**src/rtl/fifo_pkg.sv**
```systemverilog
// Shared definitions for the FIFO read-side blocks: default sizes and the
// reader engine state encoding.
package fifo_pkg;

  localparam int unsigned FIFO_WIDTH_DEF = 16;
  localparam int unsigned FIFO_DEPTH_DEF = 8;

  typedef enum logic [1:0] {
    IDLE,
    ACTIVE,
    STOPPING
  } rd_state_e;

endpackage

```
**src/rtl/fifo_reader_if.sv**
```systemverilog
// FIFO read port plus downstream valid/ready stream, as seen by fifo_reader.
// master = the reader engine, slave = the FIFO and consumer side.
interface fifo_reader_if
  import fifo_pkg::*;
#(
  parameter int unsigned WIDTH = FIFO_WIDTH_DEF
) ();

  logic             rd_en;
  logic             empty;
  logic             underflow;
  logic [WIDTH-1:0] data_out;
  logic             m_valid;
  logic             m_ready;
  logic [WIDTH-1:0] m_data;

  modport master (
    output rd_en, m_valid, m_data,
    input  empty, underflow, data_out, m_ready
  );

  modport slave (
    input  rd_en, m_valid, m_data,
    output empty, underflow, data_out, m_ready
  );

endinterface

```
**src/rtl/fifo_reader_skid.sv**
```systemverilog
// Ring buffer that absorbs FIFO read data and presents the oldest word on
// the downstream stream; m_valid is a registered view of occupancy.
module fifo_reader_skid
  import fifo_pkg::*;
#(
  parameter int unsigned WIDTH = FIFO_WIDTH_DEF,
  parameter int unsigned DEPTH = 2
) (
  input  logic                       clk,
  input  logic                       rst_n,
  input  logic                       wr_en,
  input  logic [WIDTH-1:0]           wr_data,
  input  logic                       pop,
  output logic                       m_valid,
  output logic [WIDTH-1:0]           m_data,
  output logic [$clog2(DEPTH):0]     occ
);

  localparam int unsigned PW = $clog2(DEPTH);
  localparam int unsigned CW = PW + 1;

  logic [WIDTH-1:0] mem [DEPTH];
  logic [PW-1:0]    wr_ptr;
  logic [PW-1:0]    rd_ptr;
  logic [CW-1:0]    occ_next;

  always_comb begin
    occ_next = occ;
    case ({wr_en, pop})
      2'b10:   occ_next = occ + 1'b1;
      2'b01:   occ_next = occ - 1'b1;
      default: occ_next = occ;
    endcase
  end

  // Pointers are PW bits wide, so wrap modulo DEPTH falls out of the width.
  always_ff @(posedge clk or negedge rst_n) begin
    if (!rst_n) begin
      mem     <= '{default: '0};
      wr_ptr  <= '0;
      rd_ptr  <= '0;
      occ     <= '0;
      m_valid <= 1'b0;
    end else begin
      if (wr_en) begin
        mem[wr_ptr] <= wr_data;
        wr_ptr      <= wr_ptr + 1'b1;
      end
      if (pop) begin
        rd_ptr <= rd_ptr + 1'b1;
      end
      occ     <= occ_next;
      m_valid <= (occ_next != '0);
    end
  end

  assign m_data = mem[rd_ptr];

  a_no_overflow: assert property (@(posedge clk) disable iff (!rst_n)
    !(wr_en && !pop && (occ == CW'(DEPTH))));

endmodule

```
**src/rtl/fifo_reader.sv**
```systemverilog
// FIFO read-side consumer: issues rd_en only with guaranteed local space,
// captures data_out a cycle later and streams it out on valid/ready.
module fifo_reader
  import fifo_pkg::*;
#(
  parameter int unsigned FIFO_WIDTH = FIFO_WIDTH_DEF,
  parameter int unsigned FIFO_DEPTH = FIFO_DEPTH_DEF,
  parameter int unsigned SKID_DEPTH = 2
) (
  input  logic          clk,
  input  logic          rst_n,
  input  logic          en,
  fifo_reader_if.master bus,
  output logic          busy,
  output logic          err,
  output logic [15:0]   rd_count
);

  localparam int unsigned CW = $clog2(SKID_DEPTH) + 1;

  if (SKID_DEPTH < 2 || (SKID_DEPTH & (SKID_DEPTH - 1)) != 0 || FIFO_DEPTH < 1) begin : g_param_check
    $error("fifo_reader: SKID_DEPTH must be a power of two >= 2 and FIFO_DEPTH >= 1");
  end

  rd_state_e             state;
  rd_state_e             state_next;
  logic                  inflight;
  logic                  pop;
  logic                  rd_en;
  logic                  m_valid;
  logic [FIFO_WIDTH-1:0] m_data;
  logic [CW-1:0]         occ;
  logic [CW-1:0]         credit;

  assign pop    = m_valid && bus.m_ready;
  // Space committed after this edge: buffered + in flight, less the word leaving now.
  assign credit = occ + CW'(inflight) - CW'(pop);
  assign rd_en  = (state == ACTIVE) && !bus.empty && (credit < CW'(SKID_DEPTH));

  assign bus.rd_en   = rd_en;
  assign bus.m_valid = m_valid;
  assign bus.m_data  = m_data;
  assign busy        = (state != IDLE);

  always_comb begin
    state_next = state;
    case (state)
      IDLE:     if (en) state_next = ACTIVE;
      ACTIVE:   if (!en) state_next = STOPPING;
      STOPPING: begin
        if (en)                          state_next = ACTIVE;
        else if (!inflight && occ == '0) state_next = IDLE;
      end
      default:  state_next = IDLE;
    endcase
  end

  always_ff @(posedge clk or negedge rst_n) begin
    if (!rst_n) begin
      state <= IDLE;
    end else begin
      state <= state_next;
    end
  end

  always_ff @(posedge clk or negedge rst_n) begin
    if (!rst_n) begin
      inflight <= 1'b0;
      err      <= 1'b0;
      rd_count <= '0;
    end else begin
      inflight <= rd_en;
      if (inflight && bus.underflow) begin
        err <= 1'b1;
      end
      if (pop) begin
        rd_count <= rd_count + 16'd1;
      end
    end
  end

  fifo_reader_skid #(
    .WIDTH (FIFO_WIDTH),
    .DEPTH (SKID_DEPTH)
  ) u_skid (
    .clk     (clk),
    .rst_n   (rst_n),
    .wr_en   (inflight),
    .wr_data (bus.data_out),
    .pop     (pop),
    .m_valid (m_valid),
    .m_data  (m_data),
    .occ     (occ)
  );

endmodule

```
**src/flat_wrapper.sv**
```systemverilog
// flat-port wrapper written by rule: the top's interface ports become plain ports
module fifo_reader_flat import fifo_pkg::*;
#(
  parameter int unsigned FIFO_WIDTH = FIFO_WIDTH_DEF,
  parameter int unsigned FIFO_DEPTH = FIFO_DEPTH_DEF,
  parameter int unsigned SKID_DEPTH = 2
)
  (clk, rst_n, en, busy, err, rd_count, bus_rd_en, bus_m_valid, bus_m_data, bus_empty, bus_underflow, bus_data_out, bus_m_ready);
  fifo_reader_if #(.WIDTH((16))) bus_i ();
  input  logic clk;
  input  logic rst_n;
  input  logic en;
  output logic busy;
  output logic err;
  output logic [15:0] rd_count;
  output wire logic [$bits(bus_i.rd_en)-1:0] bus_rd_en;
  output wire logic [$bits(bus_i.m_valid)-1:0] bus_m_valid;
  output wire logic [$bits(bus_i.m_data)-1:0] bus_m_data;
  input wire logic [$bits(bus_i.empty)-1:0] bus_empty;
  input wire logic [$bits(bus_i.underflow)-1:0] bus_underflow;
  input wire logic [$bits(bus_i.data_out)-1:0] bus_data_out;
  input wire logic [$bits(bus_i.m_ready)-1:0] bus_m_ready;
  assign bus_rd_en = bus_i.rd_en;
  assign bus_m_valid = bus_i.m_valid;
  assign bus_m_data = bus_i.m_data;
  assign bus_i.empty = bus_empty;
  assign bus_i.underflow = bus_underflow;
  assign bus_i.data_out = bus_data_out;
  assign bus_i.m_ready = bus_m_ready;
  fifo_reader #(.FIFO_WIDTH(FIFO_WIDTH), .FIFO_DEPTH(FIFO_DEPTH), .SKID_DEPTH(SKID_DEPTH)) u_core (.clk(clk), .rst_n(rst_n), .en(en), .bus(bus_i), .busy(busy), .err(err), .rd_count(rd_count));
endmodule
```
**config.mk**
```make
export PLATFORM = asap7
export DESIGN_NAME = fifo_reader_flat
export DESIGN_NICKNAME = d
export VERILOG_FILES = /design/src/rtl/fifo_pkg.sv /design/src/rtl/fifo_reader_if.sv /design/src/rtl/fifo_reader_skid.sv /design/src/rtl/fifo_reader.sv /design/src/flat_wrapper.sv
export SDC_FILE = /design/constraint.sdc
export NUM_CORES = 1
export LEC_CHECK = 0
export CORE_MARGIN = 3
export CORE_UTILIZATION = 62
export CORNER = WC
export CTS_BUF_LIST = BUFx16f_ASAP7_75t_R
export DETAILED_ROUTE_END_ITERATION = 7
export DONT_BUFFER_PORTS = 1
export PLACE_DENSITY = 0.88
export SYNTH_ARGS = -nofsm -noshare
export SYNTH_HDL_FRONTEND = slang
export SYNTH_SLANG_ARGS = --single-unit
```
**constraint.sdc**
```tcl
# times in ps, capacitances in fF
create_clock -name clk -period 490 [get_ports clk]
set_input_delay 122.5 -clock clk [delete_from_list [all_inputs] [get_ports clk]]
set_output_delay 122.5 -clock clk [all_outputs]
set_load 0.5 [all_outputs]
```
==> metrics.md, run 1 <==
| Metric | Value |
|---|---|
| Status | complete, no violations |
| Post-Route WL | 741 µm |
| H-Tree Depth | 3 |
| Die width | ~14 µm |
| Fillers | 292 |
| Dominant cell type by area after synthesis | DFFASRHQNx1 |
| Slew headroom | 0.3481 |
| Worst Hold Class | in2async |
| Final hold slack | between 20 and 30 ps |
| Design area | 46.64 µm² |
| DR iter-0 viols | 80 |
| Clock buffer depth | 2 |
| Starting Density | 0.6633 |
| DR pass1 iterations | 4 |
| Row cnt | 28 |
| Clock share of power | 0.277 |
| Pin count of the biggest net entering global routing | 58 |
| Layout area overhead | 17.18% |
| Reg power frac | 0.392 |
| Max-slew violations | 0 |
| Sequential fraction of the synthesis area | 0.5429 |
| WS Path Type | reg2out |
| Switching power | 165.2 µW |
| Worst-Margin Slew | 208.6 ps |
| Placed Area | 43.36 µm² |
| Syn. warnings | 1 |
| Sw frac | 0.3081 |
| Post-synth top area share | 0.5429 |
| Global-route wire length before repair | 1139 µm |
| CP Max Fanout | 4 |
| Maximum VDD drop | 4048 µV |
| TritonCTS clock tree | done |
| Share of layout cells above drive strength 1 | 0.1951 |
| Internal power | roughly 370 µW |
| Worst Setup Start Kind | flip-flop |
| Tot GR Track Use | 0.04678 |
| DP HPWL | 579.1 µm |
| Ports | 58 |
| PD cells | 11,490 nW/µm² |
| CTS Root Cell | BUFx16f |
| Via count | 2,327 |
| Distinct cell type count after synthesis | 23 |
| Hold-fix buffers, CTS | 0 |
| Remaining antenna violation count | 0 |
| CP endpoint kind | output port |
| Wire length per cell | 1.930 µm |
| RSZ-0062 raised after global routing | no |
| Clock Pin Slew Worst Setup and Hold Paths | 14 ps |
| Clk sink count | 57 |
| Worst-skew pair later-pin latency | 63 ps |
| Combinational share of power | 0.331 |
| TNS Setup | 0 ps |
| Max-cap violation count | 0 |
| IO Port Bufs | 0 |
| Total inserted antenna cells | 0 |
| Core area | 60.01 µm² |
| Syn_area_per_cell | between 0.15 and 0.2 µm² |
| Cells after Synth | 264 |
| Register bit total from synthesis | 57 |
| Fmax | 2149 MHz |
| GR Overflow Total | 0 |
| Pleak | 0.3911 µW |
| Hold Fails Final Rpt | 0 |
| Layout Skew | 5.367 ps |
| Final nets | between 300 and 400 |
| Setup WS pre-CTS | 94.51 ps |
| Post-Syn Area | 39.80 µm² |
| Die area | 196.3 µm² |
| GP Congestion | 0.5287 |
| Vias in the first global route | 2,214 |
| Fin util | 0.7772 |
| Die Y | 14.01 µm |
| Post-layout minimum cycle time | 465.3 ps |
| DRC | 0 |
| # resized after CTS | 0 |
| WP data required | 368 ps |
| Largest cells by area after synthesis | DFFASRHQNx1 54%, NOR2x1 6.8%, AO21x1 6.6% |
| Setup Buffers After CTS | 0 |
| CP arrival | around 340 ps |
| Avg Vias per Cell | 6.060 |
| Final WS setup | roughly 25 ps |
| # setup viols final | 0 |
| CTS Buf Count | 9 |
| Fin crit share | 0.9495 |
## synth_stat cells
cell type and number:
OR3x1 15, OR4x2 1, AOI21x1 2, DFFASRHQNx1 57
NOR2x1 31, AND2x2 4, NAND2x1 20, XOR2x2 3
AO21x1 30, OR5x1 1, OR2x4 1, BUFx2 11
TIEHIx1 1, OR4x1 3, OA21x2 20, AND3x1 3
XNOR2x1 1, OAI21x1 2, XNOR2x2 14, OR2x2 3
OAI22x1 1, INVx1 39, NOR3x1 1
## cell families (layout without fill, tap and decap cells)
family | Yosys count | after routing | synth area share
other | 1 | 57 | 0.001099
xor gates and xnor gates | 18 | 18 | 0.07289
buffers and inverters | 50 | 58 | 0.06300
and+or+nand+nor | 83 | 83 | 0.1875
DFF | 57 | 57 | 0.5429
AOI/OAI and AO/OA | 55 | 55 | 0.1326
## path summary, 6_finish.rpt
path	slack, ps	end	from	depth (start not counted)
worst max-delay path	25	bus_rd_en	u_core.u_skid.occ[0]$_DFF_PN0_	4
worst min-delay path	28	u_core.rd_count[6]$_DFFE_PN0P_	rst_n	0
worst max register to register	95	u_core.rd_count[12]$_DFFE_PN0P_	u_core.rd_count[3]$_DFFE_PN0P_	4
worst min register to register	103	u_core.err$_DFFE_PN0P_	u_core.err$_DFFE_PN0P_	2
max in group asynchronous	431	u_core.u_skid.mem[21]$_DFFE_PN0P_	rst_n	0
min in group clk	44	u_core.state[1]$_DFFE_PN0P_	en	1
## metrics by stage
stage               instances  total power [µW]
floorplan                 320             368.8
global placement          368             386.7
detailed placement        368             391.5
CTS                       384             541.0
global route              384             557.6
finish                    384             536.1
## area by class of cell
type                    count  area (µm²)  share of cell area
multi-input cells         156       15.64              0.3354
repair buffers              3      0.2770            0.005939
tie cells                  57       2.493             0.05345
clock buffers               9       2.887             0.06189
inverters                  39       1.706             0.03657
well taps                  56       1.633             0.03501
clock inverters             7      0.3937            0.008440
flip-flops and latches     57       21.61              0.4633
## sequential cells by signal (all words and copies together), names as in the netlist, 2 cells and up
register           flops
u_core.rd_count       16
u_core.state           2
u_core.u_skid.mem     32
u_core.u_skid.occ      2
## power by group through the flow
stage	sequential [µW]	combinational [µW]	clock [µW]
after floorplan	205	164	0
after global placement	209	177	0
after detailed placement	211	181	0
after CTS	210	181	150
after global routing	214	190	154
final	210	177	149
## layer usage
layer | vias to the layer above | track usage | wire length, µm
M7 | - | 0 | 0
M6 | 0 | 0 | 0
M5 | 0 | 0.03352 | 76
M4 | 56 | 0.03240 | 114
M3 | 143 | 0.08372 | 326
M2 | 1238 | 0.08324 | 224
M1 | 890 | - | -
## placed cells by master (no fill, tap or decap)
master,instances
INVx1,40
BUFx2,1
XOR2x2,3
NAND2x1,20
OR3x1,15
DFFASRHQNx1,57
OR2x4,1
AND2x2,4
XNOR2x1,1
OR5x1,1
BUFx3,1
INVx2,6
AOI21x1,2
BUFx5,1
BUFx16f,9
OA21x2,20
NOR2x1,31
OR4x1,3
AND3x1,3
XNOR2x2,14
OAI21x1,2
OR2x2,3
OR4x2,1
AO21x1,30
OAI22x1,1
NOR3x1,1
TIEHIx1,57
## critical path, stage by stage (launching register included)
cell,delay (ps)
DFFASRHQNx1,111
AND2x2,46
OR3x1,53
AOI21x1,31
NOR3x1,37
Note: power is estimated with default switching activity, not from simulation.
==> run 2: changes to the inputs <==
Settings changed: ABC_AREA set to 1, CAP_MARGIN set to 20, CORE_UTILIZATION 62 to 63, PLACE_DENSITY 0.88 to 0.89, REMOVE_ABC_BUFFERS set to 1.
==> run 2 against run 1 <==
Net effect: sequential power is essentially flat; worst setup slack lost 11 ps; clock power is essentially flat; critical path type unchanged.
==> metrics.md, run 2 <==
| Metric | Value |
|---|---|
| WS Path Type | reg2out |
| DR pass1 iterations | 4 (unchanged) |
| Cells after Synth | 296 (+12%) |
| Top flop regs | u_core.u_skid.mem: 32 flops, u_core.rd_count: 16 flops |
| CP top delay family | flip-flops |
| Status | complete, no violations |
| Main combinational cell family by area after synthesis | simple AND/OR/NAND/NOR gates |
| Hold Fails Final Rpt | 0 (unchanged) |
| PD cells | 10,800 nW/µm² (-6.0%) |
| Adder-cell share of the synthesized area | 0 (unchanged) |
| Most common cell in the synthesized netlist | DFFASRHQNx1 |
| Die Y | 14.31 µm (+2.1%) |
| Post-Syn Area | 43.48 µm² (+9.2%) |
| Share of layout cells above drive strength 1 | 0.2044 (+0.009298) |
| Hold-fix buffers, CTS | 0 (unchanged) |
| Design area | 50.46 µm² (+8.2%) |
| DRC | 0 (unchanged) |
| Register bit total from synthesis | 57 (unchanged) |
| Clk sink count | 57 (unchanged) |
| Fmax | 2101 MHz (-2.2%) |
| DP HPWL | 635.1 µm (+9.7%) |
| Post-layout minimum cycle time | 475.9 ps (+10.66 ps) |
| Post-synthesis simple-gate area fraction | 0.2418 (+0.05424) |
| Pin count of the biggest net entering global routing | 58 (unchanged) |
| Remaining antenna violation count | 0 (unchanged) |
| Largest cells by area after synthesis | DFFASRHQNx1 50%, NOR2x1 7.2%, NAND2x1 6.2% |
| Row cnt | 29 (+3.6%) |
| Most frequent cells in the layout | 57 x DFFASRHQNx1, 57 x TIEHIx1, 43 x INVx1, 36 x NOR2x1, 31 x NAND2x1 |
| Fin util | 0.7800 (+0.002821) |
| CTS Buf Count | 9 (unchanged) |
| CP endpoint kind | output port |
| GP Congestion | 0.5527 (+4.5%) |
| Die area | 204.7 µm² (+4.3%) |
| Crit-path max cell delay | 112 ps (about the same) |
| Maximum VDD drop | 4540 µV (+12%) |
| Die width | 14.31 µm (+2.1%) |
| TritonCTS clock tree | done |
| CTS Root Cell | BUFx16f |
| Syn_area_per_cell | 0.1469 µm² (-2.6%) |
| Slew headroom | 0.2707 (-0.07747) |
| Asr flop ratio synth | 1.000 (unchanged) |
| WP data required | 368 ps (about the same) |
| Worst Hold Class | in2async |
| Critical R2R Launch | u_core.inflight$_DFF_PN0_ |
| Placed Area | 47.05 µm² (+8.5%) |
| Syn. warnings | 1 (unchanged) |
| Wire length per cell | 1.952 µm (+1.2%) |
| Max-cap violation count | 0 (unchanged) |
| Post-synth top area share | 0.4970 (-0.04588) |
| Worst-Margin Slew | 233.4 ps (+24.79 ps) |
| Post-synthesis compound-gate area fraction | 0.1331 (+0.0005314) |
| Clock buffer depth | 2 (unchanged) |
| # setup viols final | 0 (unchanged) |
| CP arrival | 353 ps (+11 ps) |
| Via count | 2,599 (+12%) |
| Total inserted antenna cells | 0 (unchanged) |
| Dominant cell type by area after synthesis | DFFASRHQNx1 |
| CP bufs+invs | 1 (+1) |
| Final nets | 379 (+9.9%) |
| Max stage delay cell, worst path | DFFASRHQNx1 |
| RSZ-0062 raised after global routing | no |
| Ports | 58 (unchanged) |
| Post-Route WL | 820 µm (+11%) |
| Reg2Reg Depth | 6 (+2) |
| Reg-to-reg endpoint | u_core.u_skid.mem[17]$_DFFE_PN0P_ |
| Layout area overhead | 16.06% |
| IO Port Bufs | 0 (unchanged) |
| Final WS setup | 14.08 ps (-10.66 ps) |
| Fin crit share | 0.9713 (+0.02175) |
| Top FF cell, synth | DFFASRHQNx1 |
| Vias in the first global route | 2,432 (+9.8%) |
| Core area | 64.69 µm² (+7.8%) |
| TNS Setup | 0 ps (unchanged) |
| H-Tree Depth | 3 (unchanged) |
| GR Overflow Total | 0 (unchanged) |
| Post-synthesis xor/xnor area fraction | 0.05600 (-0.01689) |
| Starting Density | 0.6721 (+0.008826) |
| Max reg flops | 32 (unchanged) |
| Pleak | 0.4442 µW (+14%) |
| Worst Setup Start Kind | flip-flop |
| Setup WS pre-CTS | 75.56 ps (-18.95 ps) |
| Global-route wire length before repair | 1277 µm (+12%) |
| Avg Vias per Cell | 6.188 (+2.1%) |
| Distinct cell type count after synthesis | 25 (+8.7%) |
| Synth top cells by count | 57 x DFFASRHQNx1, 43 x INVx1, 36 x NOR2x1 |
| Max-slew violations | 0 (unchanged) |
| Final hold slack | 28.00 ps (+0.2618 ps) |
| Crit-path cells | NOR2x1 -> NAND3x1 -> AOI21x1 -> INVx1 -> AOI21x1 |
| Layout Skew | 4.907 ps (-0.4604 ps) |
| Clock Pin Slew Worst Setup and Hold Paths | 15 ps (about the same) |
| Most frequent CP cell | AOI21x1 |
| Tot GR Track Use | 0.04834 (+0.001555) |
| Sequential fraction of the synthesis area | 0.4970 (-0.04588) |
| CP Max Fanout | 3 (-1) |
| R2R setup slack | 104 ps (+10 ps) |
| DR iter-0 viols | 51 (-36%) |
| Top reg by flops | u_core.u_skid.mem |
| Worst-skew pair later-pin latency | 64 ps (about the same) |
-- run 2: changes by cell type after synthesis, sizes merged, moves of 3 or more --
| cell | previous run | this run |
|---|---|---|
| NOR2 | 31 | 38 |
| AO21 | 30 | 26 |
| OA21 | 20 | 23 |
| AND3 | 3 | 14 |
| XOR2 | 3 | 15 |
| NAND3 | 0 | 10 |
| NAND2 | 20 | 33 |
| AOI21 | 2 | 7 |
| XNOR2 | 15 | 0 |
| OR4 | 4 | 0 |
| OR3 | 15 | 1 |
| INV | 39 | 47 |
-- run 2: cell type report --
type | count | area [µm²]
clock inverters | 7 | 0.4520
fillers | 316 | 14.23
clock buffers | 9 | 2.887
tie cells | 57 | 2.493
well taps | 58 | 1.691
multi-input cells | 179 | 18.74
flip-flops and latches | 57 | 21.61
inverters | 47 | 2.143
repair buffers | 6 | 0.4520
-- run 2: kinds of logic (layout without fill, tap and decap cells) --
logic type,after synthesis,in the layout
compound gates,59,59
xor+xnor,15,15
simple gates,105,105
other cells,1,57
flops,57,57
buf+inv,59,69
-- run 2: what timing repair did --
item	in CTS	in global routing
gates resized for setup	0	0
setup buffers	0	1
endpoints found under the setup margin	0	1
-- run 2: worst max-delay path by stage --
| stage | cells past startpoint | endpoint | start | slack, ps |
|---|---|---|---|---|
| after floorplan | 2 | bus_m_data[6] | u_core.u_skid.rd_ptr$_DFFE_PN0P_ | 21 |
| after global placement | 6 | bus_rd_en | bus_m_ready | 81 |
| after detailed placement | 6 | bus_rd_en | bus_m_ready | 76 |
| after CTS | 6 | bus_rd_en | u_core.u_skid.m_valid$_DFF_PN0_ | 6 |
| after global routing | 5 | bus_rd_en | u_core.u_skid.m_valid$_DFF_PN0_ | 2 |
| final | 5 | bus_rd_en | u_core.u_skid.m_valid$_DFF_PN0_ | 14 |
-- run 2: through the flow --
stage	std cells	total power (µW)
floorplan	340	368.8
finish	420	545.2
global route	420	565.5
detailed placement	403	397.0
global placement	403	392.3
CTS	419	549.5
-- run 2: power by group --
group | internal, µW | switching, µW | total (µW)
combinational | 91.1 | 92.1 | 183
clock | 102 | 50.3 | 152
sequential | 172 | 37.5 | 210
total | 365 | 180 | 545
-- run 2: per-layer routing --
layer  vias to the layer above  GRT usage  routed length, µm
M1                         978          -                  -
M7                           -          0                  0
M4                          35    0.03257                117
M5                           0    0.02115                 49
M6                           0          0                  0
M3                         156    0.09107                376
M2                        1430    0.09323                277
==> run 3: changes to the inputs <==
Settings changed: CORE_ASPECT_RATIO set to 2.
==> run 3 against run 2 <==
Net effect: final area rose by 1.9%; fmax increased by 2.8%; clock-buffer cell count stayed put; clock power decreased by 3%; utilization shrank 0.25 points; flip-flop and latch count unchanged; sequential power barely moved; via count rose by 1.8%; clock skew fell by 0.26 ps; routed wire length grew 5.2%; worst setup slack better by 13 ps; die area increased by 3.0%; critical endpoint unchanged; largest cell class unchanged.
==> metrics.md, run 3 (synthesis gave the netlist of run 2 again) <==
| Metric | Value |
|---|---|
| PD cells | 10,550 nW/µm² (-2.3%) |
| DRC | 0 (unchanged) |
| Reg-to-reg endpoint | u_core.u_skid.mem[2]$_DFFE_PN0P_ |
| R2R setup slack | 105 ps (about the same) |
| WP data required | 368 ps (about the same) |
| Crit-path max cell delay | 112 ps (about the same) |
| Design area | 51.42 µm² (+1.9%) |
| Fillers | 330 (+4.4%) |
| Via count | 2,646 (+1.8%) |
| TritonCTS clock tree | done |
| DR iter-0 viols | 54 (+5.9%) |
| CP bufs+invs | 1 (unchanged) |
| Layout area overhead | 18.28% |
| Placed Area | 47.95 µm² (+1.9%) |
| Maximum VDD drop | 7882 µV (+74%) |
| Clock Pin Slew Worst Setup and Hold Paths | 14 ps (about the same) |
| Wire length per cell | 1.922 µm (-1.6%) |
| Worst-skew pair later-pin latency | 64 ps (about the same) |
| Top reg by flops | u_core.u_skid.mem |
| RSZ-0062 raised after global routing | no |
| Pin count of the biggest net entering global routing | 58 (unchanged) |
| Ports | 58 (unchanged) |
| DR pass1 iterations | 2 (-2) |
| Starting Density | 0.6574 (-0.01467) |
| Final hold slack | 27.04 ps (-0.9656 ps) |
| Global-route wire length before repair | 1354 µm (+6.0%) |
| Post-layout minimum cycle time | 463.0 ps (-12.95 ps) |
| # setup viols final | 0 (unchanged) |
| H-Tree Depth | 3 (unchanged) |
| CP top delay family | flip-flops |
| Total inserted antenna cells | 0 (unchanged) |
| Die width | 11.87 µm (-17%) |
| Clock share of power | 0.273 (-0.006) |
| Sw frac | 0.3264 (-0.003519) |
| Clock buffer depth | 2 (unchanged) |
| GP Congestion | 0.5356 (-3.1%) |
| Worst Setup Start Kind | flip-flop |
| Register Area | 21.61 µm² (unchanged) |
| Reg power frac | 0.384 (about the same) |
| Max-slew violations | 0 (unchanged) |
| Final nets | 382 (+0.79%) |
| Pleak | 0.4465 µW (+0.52%) |
| Share of layout cells above drive strength 1 | 0.2055 (+0.001060) |
| Most frequent cells in the layout | 57 x DFFASRHQNx1, 57 x TIEHIx1, 46 x INVx1, 35 x NOR2x1, 31 x NAND2x1 |
| Core area | 66.13 µm² (+2.2%) |
| Internal power | 365.1 µW (about the same) |
| CP Max Fanout | 3 (unchanged) |
| Fin util | 0.7776 (-0.002475) |
| DP HPWL | 668.5 µm (+5.3%) |
| Multi-input logic area | 18.79 µm² (+0.31%) |
| Switching power | 177.1 µW (-1.5%) |
| CTS Root Cell | BUFx16f |
| Worst-Margin Slew | 225.9 ps (-7.508 ps) |
| Die Y | 17.75 µm (+24%) |
| Layout Skew | 4.651 ps (-0.2555 ps) |
| Remaining antenna violation count | 0 (unchanged) |
| CP Launch Point | u_core.u_skid.m_valid$_DFF_PN0_ |
| Clk sink count | 57 (unchanged) |
| Status | complete, no violations |
| Max reg flops | 32 (unchanged) |
| Critical R2R Launch | u_core.inflight$_DFF_PN0_ |
| WS Path Type | reg2out |
| GR Overflow Total | 0 (unchanged) |
| IO Port Bufs | 0 (unchanged) |
| Combinational share of power | 0.343 (+0.007) |
| Tot GR Track Use | 0.05112 (+0.002783) |
| Fmax | 2160 MHz (+2.8%) |
| CTS Buf Count | 9 (unchanged) |
| Most frequent CP cell | AOI21x1 |
| Slew headroom | 0.2941 (+0.02346) |
| Vias in the first global route | 2,606 (+7.2%) |
| TNS Setup | 0 ps (unchanged) |
| Die area | 210.7 µm² (+3.0%) |
| Avg Vias per Cell | 5.893 (-4.8%) |
| Reg2Reg Depth | 4 (-2) |
| Max stage delay cell, worst path | DFFASRHQNx1 |
| Worst Hold Class | in2async |
| Max-cap violation count | 0 (unchanged) |
| Post-Route WL | 863 µm (+5.2%) |
| Crit-path cells | NOR2x2 -> NAND3x1 -> AOI21x1 -> INVx1 -> AOI21x1 |
| Row cnt | 42 (+45%) |
| Hold Fails Final Rpt | 0 (unchanged) |
| Top flop regs | u_core.u_skid.mem: 32 flops, u_core.rd_count: 16 flops |
| CP arrival | 340 ps (-13 ps) |
| Fin crit share | 0.9449 (-0.02642) |
| Hold-fix buffers, CTS | 0 (unchanged) |
| CP endpoint kind | output port |
-- run 3: cell count changes in the layout (fill, tap and decap cells not counted), sizes merged --
cell	before	now
BUF	15	18
-- run 3: power by group through the flow --
stage	clock network, µW	logic [µW]	registers (µW)
floorplan	0	151	218
global placement	0	185	208
detailed placement	0	188	209
CTS	149	190	208
global route	154	201	212
finish	148	186	208
-- run 3: timing repair --
item	CTS	global route
setup buffers	0	2
setup endpoints to repair	0	1
gates resized for setup	0	1
endpoints found under the hold margin	0	0
-- run 3: per-layer routing --
| metal | GRT usage | wire length [µm] | part of all wire | vias up |
|---|---|---|---|---|
| M7 | 0 | 0 | 0 | - |
| M6 | 0 | 0 | 0 | 0 |
| M5 | 0.03119 | 74 | 0.086 | 2 |
| M4 | 0.03146 | 111 | 0.13 | 44 |
| M3 | 0.1044 | 433 | 0.50 | 166 |
| M2 | 0.08385 | 243 | 0.28 | 1449 |
| M1 | - | - | - | 985 |
-- run 3: worst max-delay path by stage --
stage,to,slack (ps),cells after the start
after global routing,bus_rd_en,15,5
after detailed placement,bus_rd_en,72,6
after global placement,bus_rd_en,79,6
final,bus_rd_en,27,5
after floorplan,bus_m_data[6],21,2
after CTS,bus_rd_en,5,6
-- run 3: final cells by class --
type | count | area share
inverters | 47 | 0.04168
clock inverters | 7 | 0.007372
multi-input cells | 179 | 0.3655
well taps | 84 | 0.04763
clock buffers | 9 | 0.05614
repair buffers | 9 | 0.01304
tie cells | 57 | 0.04848
flip-flops and latches | 57 | 0.4202
-- run 3: metrics by stage --
step	instances	power, µW	setup slack, ps
detailed placement	431	397.4	72.23
global placement	431	392.9	79.40
finish	449	542.7	27.02
CTS	447	547.2	4.952
global route	449	566.3	14.73
floorplan	340	368.8	20.62
